===== config.mk =====
export PLATFORM = ihp-sg13g2
export DESIGN_NAME = par_to_ser_tx
export DESIGN_NICKNAME = d
export VERILOG_FILES = /design/src/rtl/tx_pkg.sv /design/src/rtl/ser_shift_reg.sv /design/src/rtl/par_to_ser_tx.sv
export SDC_FILE = /design/constraint.sdc
export NUM_CORES = 1
export LEC_CHECK = 0
export ABC_CLOCK_PERIOD_IN_PS = 1100
export BUFFER_PORTS_ARGS = -buffer_cell sg13g2_buf_2
export CORE_UTILIZATION = 30
export DETAILED_ROUTE_END_ITERATION = 10
export HOLD_SLACK_MARGIN = 0.08
export PLACE_DENSITY = 0.48
export SLEW_MARGIN = 20
export SYNTH_ARGS = -nofsm -noshare
export SYNTH_HDL_FRONTEND = slang
export SYNTH_SLANG_ARGS = --single-unit

===== constraint.sdc =====
create_clock -name CLK -period 1.1 [get_ports CLK]
set_input_delay 0.165 -clock CLK [delete_from_list [all_inputs] [get_ports CLK]]
set_output_delay 0.165 -clock CLK [all_outputs]
set_load 0.005 [all_outputs]

===== src/rtl/tx_pkg.sv =====
// Shared types and constants for the parallel-to-serial lane transmitter.
package tx_pkg;

  localparam int BYTE_W = 8;
  localparam int CNT_W  = $clog2(BYTE_W);

  // K28.5 COM payload used as lane filler.
  localparam logic [BYTE_W-1:0] IDLE_SYM_DFLT = 8'hBC;

  typedef enum logic {
    ST_IDLE = 1'b0,
    ST_DATA = 1'b1
  } tx_state_t;

  // Serial bit that leaves the shifter for a given register image.
  function automatic logic ser_bit(input logic [BYTE_W-1:0] v, input bit msb_first);
    return msb_first ? v[BYTE_W-1] : v[0];
  endfunction

endpackage


===== src/rtl/ser_shift_reg.sv =====
// Byte shifter: parallel load on LOAD, otherwise one-bit shift toward the serial output.
module ser_shift_reg import tx_pkg::*; #(
  parameter logic [BYTE_W-1:0] RST_VAL   = IDLE_SYM_DFLT,
  parameter bit                MSB_FIRST = 1'b1
) (
  input  logic              CLK,
  input  logic              RESET,
  input  logic              LOAD,
  input  logic [BYTE_W-1:0] LOAD_DATA,
  output logic              SER_OUT
);

  logic [BYTE_W-1:0] shift_reg;

  always_ff @(posedge CLK or posedge RESET) begin
    if (RESET)
      shift_reg <= RST_VAL;
    else if (LOAD)
      shift_reg <= LOAD_DATA;
    else if (MSB_FIRST)
      shift_reg <= {shift_reg[BYTE_W-2:0], 1'b0};
    else
      shift_reg <= {1'b0, shift_reg[BYTE_W-1:1]};
  end

  assign SER_OUT = ser_bit(shift_reg, MSB_FIRST);

endmodule


===== src/rtl/par_to_ser_tx.sv =====
// Drains bytes from the upstream buffer through a one-byte holding register and
// serialises one byte per 8-cycle slot, filling empty slots with the idle symbol.
module par_to_ser_tx import tx_pkg::*; #(
  parameter logic [BYTE_W-1:0] IDLE_SYM  = IDLE_SYM_DFLT,
  parameter bit                MSB_FIRST = 1'b1
) (
  input  logic              CLK,
  input  logic              RESET,
  input  logic [BYTE_W-1:0] DATA_IN,
  input  logic              VALID_IN,
  output logic              READ,
  output logic              DATA_OUT,
  output logic              BYTE_SYNC,
  output logic              IDLE_OUT,
  output logic              OVERFLOW
);

  logic [CNT_W-1:0]  bit_cnt;
  logic [BYTE_W-1:0] hold_reg;
  logic              hold_valid;
  logic              ovf;
  tx_state_t         state, state_nxt;

  logic              load;
  logic              capture;
  logic [BYTE_W-1:0] load_data;

  // The edge that ends the last bit of a slot hands the next byte to the shifter.
  assign load      = (bit_cnt == CNT_W'(BYTE_W-1));
  assign capture   = VALID_IN && (!hold_valid || load);
  assign load_data = hold_valid ? hold_reg : IDLE_SYM;

  always_ff @(posedge CLK or posedge RESET) begin
    if (RESET)
      bit_cnt <= '0;
    else
      bit_cnt <= bit_cnt + CNT_W'(1);
  end

  // A capture on the load edge refills the slot that the shifter just emptied.
  always_ff @(posedge CLK or posedge RESET) begin
    if (RESET) begin
      hold_reg   <= '0;
      hold_valid <= 1'b0;
    end else if (capture) begin
      hold_reg   <= DATA_IN;
      hold_valid <= 1'b1;
    end else if (load) begin
      hold_valid <= 1'b0;
    end
  end

  always_ff @(posedge CLK or posedge RESET) begin
    if (RESET)
      ovf <= 1'b0;
    else if (VALID_IN && hold_valid && !load)
      ovf <= 1'b1;
  end

  always_ff @(posedge CLK or posedge RESET) begin
    if (RESET)
      state <= ST_IDLE;
    else
      state <= state_nxt;
  end

  always_comb begin
    state_nxt = state;
    if (load)
      state_nxt = hold_valid ? ST_DATA : ST_IDLE;
  end

  ser_shift_reg #(
    .RST_VAL   (IDLE_SYM),
    .MSB_FIRST (MSB_FIRST)
  ) u_shift (
    .CLK       (CLK),
    .RESET     (RESET),
    .LOAD      (load),
    .LOAD_DATA (load_data),
    .SER_OUT   (DATA_OUT)
  );

  assign BYTE_SYNC = (bit_cnt == '0);
  assign IDLE_OUT  = (state == ST_IDLE);
  assign READ      = (bit_cnt == '0) && !hold_valid;
  assign OVERFLOW  = ovf;

endmodule


==> results.cfg, run 1 <==
[run_status]
status = completed

[clock_network]
hold_buffers = 0
postCtsSetupBuffers = 0
root_buffer = buf_4
numCtsBuffers = 5
cts_resized = 0
clkLatencyLatePin_ps = 190
clk_path_buf_depth = 2
ctsHtreeMaxLevel = 2
cts_sinks = 22
clk_pin_slew_ps = 40
cts_tree = done

[yosys]
ys_warn_count = 1
synth_seq_area_share_pct = 68.0
syn_area_sq_um = 1590
synthXorXnorAreaFrac_pct = 1.83
yosys.area_share.simple_pct = 8.24
synth_comb_area_leader = multiplexers
syn_area_per_cell_sq_um = 22.3
synth_mux_area_share_pct = 10.3
synth_nets = 82
syn-instance-count = 71
synth-seq-cells = 22
ys_types = 17
synth_compound_area_share_pct = 7.44

[sta]
setup_tns_ps = 0
whs_ps = 163
layout_min_cycle_time_ps = 924
tightest_slew_ps = 231
drv_fanout = 0
setup_viol = 0
hold_violations = 0
slew_headroom_pct = 90.8
fin_skew_ps = 2.32
final_max_slew_viol_count = 0
rsz0062_at_grt = false
setup_ws_ps = 176
max_freq_mhz = 1080
fin_crit_sh_pct = 84.0

[final_layout]
multi_input_area_sq_um = 441
area.sequential_sq_um = 1080
layout-drive-gt1-share_pct = 22.4
n_fill_cell = 314
synthToLayoutAreaGrowth_pct = 15.8
diodes = 0
final_common_cell = dfrbpq_1
final_nets = 109
mostFrequentLayoutCells = dfrbpq_1, buf_2, inv_1, mux2_1

[setup_path]
crit_type = register to register
arrival_ps = 1000
endpoint_kind = register
startpoint_type = register
cp_max_fo = 8
required_ps = 1170

[global_routing]
grt.total_usage_pct = 3.27
grt_pass1_wl_um = 3890
grtUsagemetal2_pct = 7.45
use_metal3_pct = 5.78
grt_max_degree = 9
gr-usage-metal4_pct = 0
top_usage_layer = Metal2
grt_antenna_before_repair = 0
grt_overflow = 0
grt_pass1_vias = 642

[power_and_ir_drop]
p_leak_nw = 199
ir_worst_vdd_uv = 4960
power.total_mw = 1.60
power_density_nw_per_um2 = 871

[floorplanning]
fp-row-count = 18
core_area_sq_um = 4900
initial_utilization_pct = 32.4
die_y_um = 108
die_area_sq_um = 11600
tap_cells = 0
die_w_um = 108
io_pins = 16

[placed_design]
portBuffers = 15
hpwlAfterDp_um = 1730
dp_slack_ps = 176
place_congestion = 0.476

[route]
finalWirelength_um = 2330
ant_nets = 0
vias = 569
drt_iter0_markers = 29
drc = 0
routedWlPerCell_um = 23.8
first_pass_iters = 4
drt-vias-per-instance = 5.81

[run]
drv_cap = 0

[min_path]
hold_path.class = input port to register
## worst max-delay path, stage by stage (launching register included)
cell,delay [ps]
dfrbpq_1,230
nand3_1,130
a21oi_2,90
buf_2,160
mux2_1,190
## cell usage after synthesis, drive strengths merged
| cell type | instances | share of area (%) |
|---|---|---|
| a21o | 1 | 0.80 |
| a21oi | 7 | 4.3 |
| buf | 3 | 1.8 |
| dfrbpq | 22 | 68 |
| inv | 7 | 2.4 |
| mux2 | 9 | 10 |
| nand2 | 7 | 3.2 |
| nand2b | 4 | 2.3 |
| nand3 | 2 | 1.1 |
| nor2 | 1 | 0.46 |
| nor2b | 1 | 0.57 |
| nor3 | 1 | 0.57 |
| o21ai | 4 | 2.3 |
| xnor2 | 1 | 0.92 |
| xor2 | 1 | 0.92 |
## logic make-up after synthesis
group                     count (synthesis)
AOI/OAI and AO/OA                        12
muxes                                     9
buffers and inverters                    10
and+or+nand+nor                          16
DFF                                      22
xor gates and xnor gates                  2
## where the power goes
| part | total, mW | switching (mW) | internal [mW] |
|---|---|---|---|
| Clock | 0.341 | 0.168 | 0.173 |
| Combinational | 0.0906 | 0.0388 | 0.0517 |
| Sequential | 1.17 | 0.0196 | 1.15 |
## path summary, 6_finish.rpt
kind                                           start                    to  slack [ps]  depth (start not counted)
min in group asynchronous                      RESET  u_shift.shift_reg[4]         380                          3
worst max-delay path                      bit_cnt[0]           hold_reg[6]         180                          4
max in group asynchronous                      RESET            bit_cnt[2]         620                          3
worst max register to register            bit_cnt[0]           hold_reg[6]         180                          4
worst min-delay path                        VALID_IN            hold_valid         160                          2
worst min register to register  u_shift.shift_reg[5]  u_shift.shift_reg[6]         250                          1
## per-layer routing
metal,routed length (um),up-vias
Metal1,-,306
Metal2,1140,239
Metal3,1140,22
Metal4,44,2
Metal5,5,-
## per-stage QoR
stage	area, sq um	cells	util, %
2_1_floorplan	1590	71	-
3_3_place_gp	1750	91	35.8
3_5_place_dp	1750	91	35.8
4_1_cts	1840	98	37.5
5_1_grt	1840	98	37.5
6_report	1840	98	37.5
## cell type report
cell class | instances | share of cell area [%]
Sequential cell | 22 | 58.7
Multi-Input combinational cell | 39 | 24.0
Timing Repair Buffer | 23 | 10.7
Clock buffer | 5 | 3.95
Inverter | 7 | 2.08
Clock inverter | 2 | 0.593
No activity file was read; power rests on OpenSTA's default activity.
==> inputs of run 2 (changes only) <==
- ABC_CLOCK_PERIOD_IN_PS: 1100 -> 820
- PLACE_DENSITY: 0.48 -> 0.5
- clock period: 1.1 -> 0.82 ns (I/O delays scaled with it)
==> results.cfg, run 2 (synthesis gave the netlist of run 1 again) <==
[route]
finalWirelength_um = 2400
routedWlPerCell_um = 22.3
first_pass_iters = 3
drt-vias-per-instance = 5.10
drt_iter0_markers = 25
vias = 551
drc = 0
ant_nets = 0

[sta]
tightest_slew_ps = 211
final_max_slew_viol_count = 0
fin_skew_ps = 5.42
layout_min_cycle_time_ps = 873
fin_crit_sh_pct = 106
rsz0062_at_grt = true
slew_headroom_pct = 91.6
max_freq_mhz = 1150
setup_ws_ps = -52.9
setup_viol = 2
hold_violations = 0
setup_tns_ps = -59.0
drv_fanout = 0

[floorplanning]
die_area_sq_um = 11600
die_w_um = 108
tap_cells = 0
initial_utilization_pct = 32.4
core_area_sq_um = 4900
fp-row-count = 18
die_y_um = 108
io_pins = 16

[setup_path]
crit_type = register to output pin
path_cells = buf_8 -> nor3_2 -> nor2b_2 -> buf_2
reg2reg_slack_ps = 10
path_buf_inv = 2
startpoint_type = register
cp_top_family = simple AND/OR/NAND/NOR gates
endpoint_kind = output pin
required_ps = 700
reg2reg_from = bit_cnt[2]
cp_max_fo = 2
r2r_end = hold_reg[2]
arrival_ps = 750
cp_slowest_stage_delay_ps = 190
cp_slowest_cell = dfrbpq_2
r2r_cells = 4

[power_and_ir_drop]
p_seq_share_pct = 73.0
clkPwrFrac_pct = 21.1
netSwitchingFraction_pct = 14.1
ir_worst_vdd_uv = 4830
power_density_nw_per_um2 = 1050
p_switching_mw = 0.304
internal_power_mw = 1.85
p_leak_nw = 189
pwr-share-comb_pct = 5.9

[placed_design]
place_congestion = 0.459
place_area_sq_um = 1810
hpwlAfterDp_um = 1690
dpl.cell_count = 95
portBuffers = 15

[clock_network]
cts_sinks = 22
clkLatencyLatePin_ps = 190
cts_tree = done
root_buffer = buf_4
clk_pin_slew_ps = 40
ctsHtreeMaxLevel = 2
clk_path_buf_depth = 2
numCtsBuffers = 5

[global_routing]
grt_pass1_vias = 612
grt_overflow = 0
grt.total_usage_pct = 3.37
grt_max_degree = 9
grt_pass1_wl_um = 3910
grt_antenna_before_repair = 0

[final_layout]
final_nets = 119
mostFrequentLayoutCells = dfrbpq_1, buf_2, inv_1, mux2_1, buf_1
final_area_sq_um = 2040
layout-drive-gt1-share_pct = 34.3
synthToLayoutAreaGrowth_pct = 28.8
diodes = 0
instances_no_fill = 108
final_common_cell = dfrbpq_1
n_fill_cell = 311

[min_path]
hold_end = hold_valid
min-delay-start = VALID_IN
hold_depth = 2
hold_path.class = input port to register

[run]
drv_cap = 0

[run_status]
violations = setup timing
status = complete, but fails checks
==> run 2: cell types whose count changed in the layout (fill, tap and decap cells not counted), sizes merged <==
cell,before,now
buf,28,38
==> run 2: cell type report <==
class	count	area (sq um)	share of cell area, %
repair buffers	33	377	18.5
flip-flops and latches	22	1080	52.9
clock buffers	5	72.6	3.55
multi-input cells	39	463	22.6
clock inverters	2	10.9	0.533
inverters	7	38.1	1.87
==> run 2: what timing repair did <==
action	CTS	global route
gates resized for setup	5	13
setup buffers	5	1
hold buffers	0	0
pin swaps	1	5
endpoints found under the setup margin	3	20
==> run 2: how the worst max path moves through the flow <==
| stage | from | cells after the start | endpoint |
|---|---|---|---|
| after floorplan | bit_cnt[0] | 4 | hold_reg[6] |
| after global placement | bit_cnt[2] | 5 | u_shift.shift_reg[2] |
| after detailed placement | bit_cnt[2] | 5 | u_shift.shift_reg[2] |
| after CTS | bit_cnt[2] | 4 | READ |
| after global routing | bit_cnt[0] | 4 | READ |
| final | bit_cnt[0] | 4 | READ |
==> run 2: metal layers <==
metal,wire length (um),global-route usage (%),part of all wire [%],up-vias
Metal5,0,0,0,-
Metal4,0,0,0,0
Metal3,1090,5.40,45,0
Metal2,1310,8.43,54,225
Metal1,-,-,-,326
==> run 2: power by group through the flow <==
stage               logic (mW)  registers [mW]  clock network (mW)
finish                   0.127            1.57               0.455
global route             0.145            1.58               0.508
CTS                      0.128            1.57               0.466
detailed placement       0.126            1.59                   0
global placement         0.126            1.59                   0
floorplan               0.0816            1.58                   0
==> run 2: per-stage QoR <==
step / setup WS, ps / hold WS, ps / utilization, % / total power [mW]
3_5_place_dp: 2.49 / 245 / 36.9 / 1.71
5_1_grt: -133 / 108 / 41.7 / 2.23
2_1_floorplan: -39.6 / 220 / - / 1.66
3_3_place_gp: 44.3 / 236 / 36.9 / 1.71
6_report: -52.9 / 119 / 41.7 / 2.15
4_1_cts: -57.0 / 118 / 39.9 / 2.17
==> inputs of run 3 (changes only) <==
--- a/config.mk
+++ b/config.mk
@@ -8,9 +8,9 @@
 export ABC_CLOCK_PERIOD_IN_PS = 820
 export BUFFER_PORTS_ARGS = -buffer_cell sg13g2_buf_2
+export CAP_MARGIN = 5
 export CORE_UTILIZATION = 30
 export DETAILED_ROUTE_END_ITERATION = 10
 export HOLD_SLACK_MARGIN = 0.08
 export PLACE_DENSITY = 0.5
-export SLEW_MARGIN = 20
 export SYNTH_ARGS = -nofsm -noshare
 export SYNTH_HDL_FRONTEND = slang
==> constraint.sdc (replaced) <==
create_clock -name CLK -period 0.82 [get_ports CLK]
set_input_delay 0.041 -clock CLK [delete_from_list [all_inputs] [get_ports CLK]]
set_output_delay 0.041 -clock CLK [all_outputs]
set_load 0.005 [all_outputs]
==> results.cfg, run 3 (synthesis gave the netlist of run 1 again) <==
[run_status]
status = complete, but fails checks
violations = setup timing

[run]
drv_cap = 0

[sta]
layout_min_cycle_time_ps = 832
fin_crit_sh_pct = 101
slew_headroom_pct = 94.7
setup_viol = 9
fin_skew_ps = 2.74
rsz0062_at_grt = true
tightest_slew_ps = 133
max_freq_mhz = 1200
whs_ps = 142
final_max_slew_viol_count = 0
hold_violations = 0
drv_fanout = 0
setup_ws_ps = -11.5

[power_and_ir_drop]
power_density_nw_per_um2 = 1020
p_leak_nw = 187
ir_worst_vdd_uv = 4600

[route]
ant_nets = 0
finalWirelength_um = 2440
vias = 593
drt-vias-per-instance = 5.25
routedWlPerCell_um = 21.6
drc = 0
drt_iter0_markers = 13
first_pass_iters = 2

[final_layout]
multi_input_area_sq_um = 466
mostFrequentLayoutCells = dfrbpq_1, buf_2, inv_1, mux2_1, dlygate4sd3_1
n_fill_cell = 300
layout-drive-gt1-share_pct = 34.5
synthToLayoutAreaGrowth_pct = 35.7
final_nets = 124
area.sequential_sq_um = 1080
diodes = 0
finalCoreUtilization_pct = 43.9

[clock_network]
clk_path_buf_depth = 2
clk_pin_slew_ps = 40
cts_sinks = 22
root_buffer = buf_4
cts_tree = done
ctsHtreeMaxLevel = 2
clkLatencyLatePin_ps = 190
numCtsBuffers = 5

[min_path]
hold_path.class = input port to asynchronous set/reset pin

[global_routing]
grt_overflow = 0
grt_antenna_before_repair = 0
grt.total_usage_pct = 3.40
grt_pass1_vias = 691
grt_pass1_wl_um = 4070
grt_max_degree = 9

[setup_path]
endpoint_kind = register
crit_type = register to register
path_cells = nand3_1 -> a21oi_2 -> buf_8 -> mux2_1
required_ps = 890
arrival_ps = 910
cp_max_fo = 8
cp_slowest_cell = dfrbpq_2
cp_slowest_stage_delay_ps = 190
startpoint_type = register

[floorplanning]
fp-row-count = 18
die_w_um = 108
io_pins = 16
die_area_sq_um = 11600
initial_utilization_pct = 32.4
die_y_um = 108
core_area_sq_um = 4900
tap_cells = 0

[placed_design]
place_congestion = 0.459
hpwlAfterDp_um = 1730
portBuffers = 15
-- run 3: cell types whose count changed in the layout (fill, tap and decap cells not counted) --
| cell | delta |
|---|---|
| dlygate4sd3_1 | +9 |
| buf_1 | -4 |
| buf_2 | +1 |
| buf_8 | -1 |
| dfrbpq_1 | -1 |
| dfrbpq_2 | +1 |
| nand2_1 | -1 |
| nand2_2 | +1 |
-- run 3: repair_timing --
action,CTS,global route
pin swaps,0,8
hold buffers,9,0
setup endpoints to repair,3,20
hold endpoints to repair,10,0
resized for setup,2,12
setup buffers,1,1
-- run 3: critical path, delay by kind of cell, from the launching register on --
kind | cells | cell delay, ps
AND/OR/NAND/NOR | 1 | 140
multiplexers | 1 | 160
AO/OA/AOI/OAI | 1 | 120
buffers and inverters | 1 | 110
flip-flops | 1 | 190
-- run 3: through the flow --
step / worst slack [ps] / area [sq um] / setup TNS, ps / total power, mW / std cells
2_1_floorplan: -39.6 / 1590 / -316 / 1.66 / 71
3_3_place_gp: 46.9 / 1830 / 0 / 1.72 / 95
3_5_place_dp: -8.65 / 1830 / -8.65 / 1.72 / 95
4_1_cts: 0.240 / 2080 / 0 / 2.20 / 112
5_1_grt: -69.0 / 2150 / -789 / 2.28 / 113
6_report: -11.5 / 2150 / -65.7 / 2.19 / 113
-- run 3: area by class of cell --
| type | count | area share, % |
|---|---|---|
| Multi-Input combinational cell | 39 | 21.7 |
| Clock inverter | 2 | 0.506 |
| Sequential cell | 22 | 50.3 |
| Timing Repair Buffer | 38 | 22.3 |
| Inverter | 7 | 1.77 |
| Clock buffer | 5 | 3.37 |
-- run 3: path summary, 6_finish.rpt --
check	slack, ps	start	cells after the start	end
setup / recovery	-10	bit_cnt[2]	4	hold_reg[1]
hold / removal	140	RESET	2	hold_reg[5]
setup reg to reg	-10	bit_cnt[2]	4	hold_reg[1]
hold reg to reg	260	u_shift.shift_reg[6]	1	u_shift.shift_reg[7]
max in group asynchronous	480	RESET	3	hold_reg[1]
min in group CLK	260	u_shift.shift_reg[6]	1	u_shift.shift_reg[7]
-- run 3: power breakdown --
part | switching, mW | internal [mW] | total [mW]
registers | 0.0274 | 1.54 | 1.57
logic | 0.0566 | 0.103 | 0.159
clock network | 0.230 | 0.232 | 0.462
-- run 3: routing by layer --
metal   up-vias  track usage [%]  routed length (um)
Metal5        -                0                   0
Metal4        0                0                   0
Metal3        0             6.14                1100
Metal2      257             7.62                1350
Metal1      336                -                   -
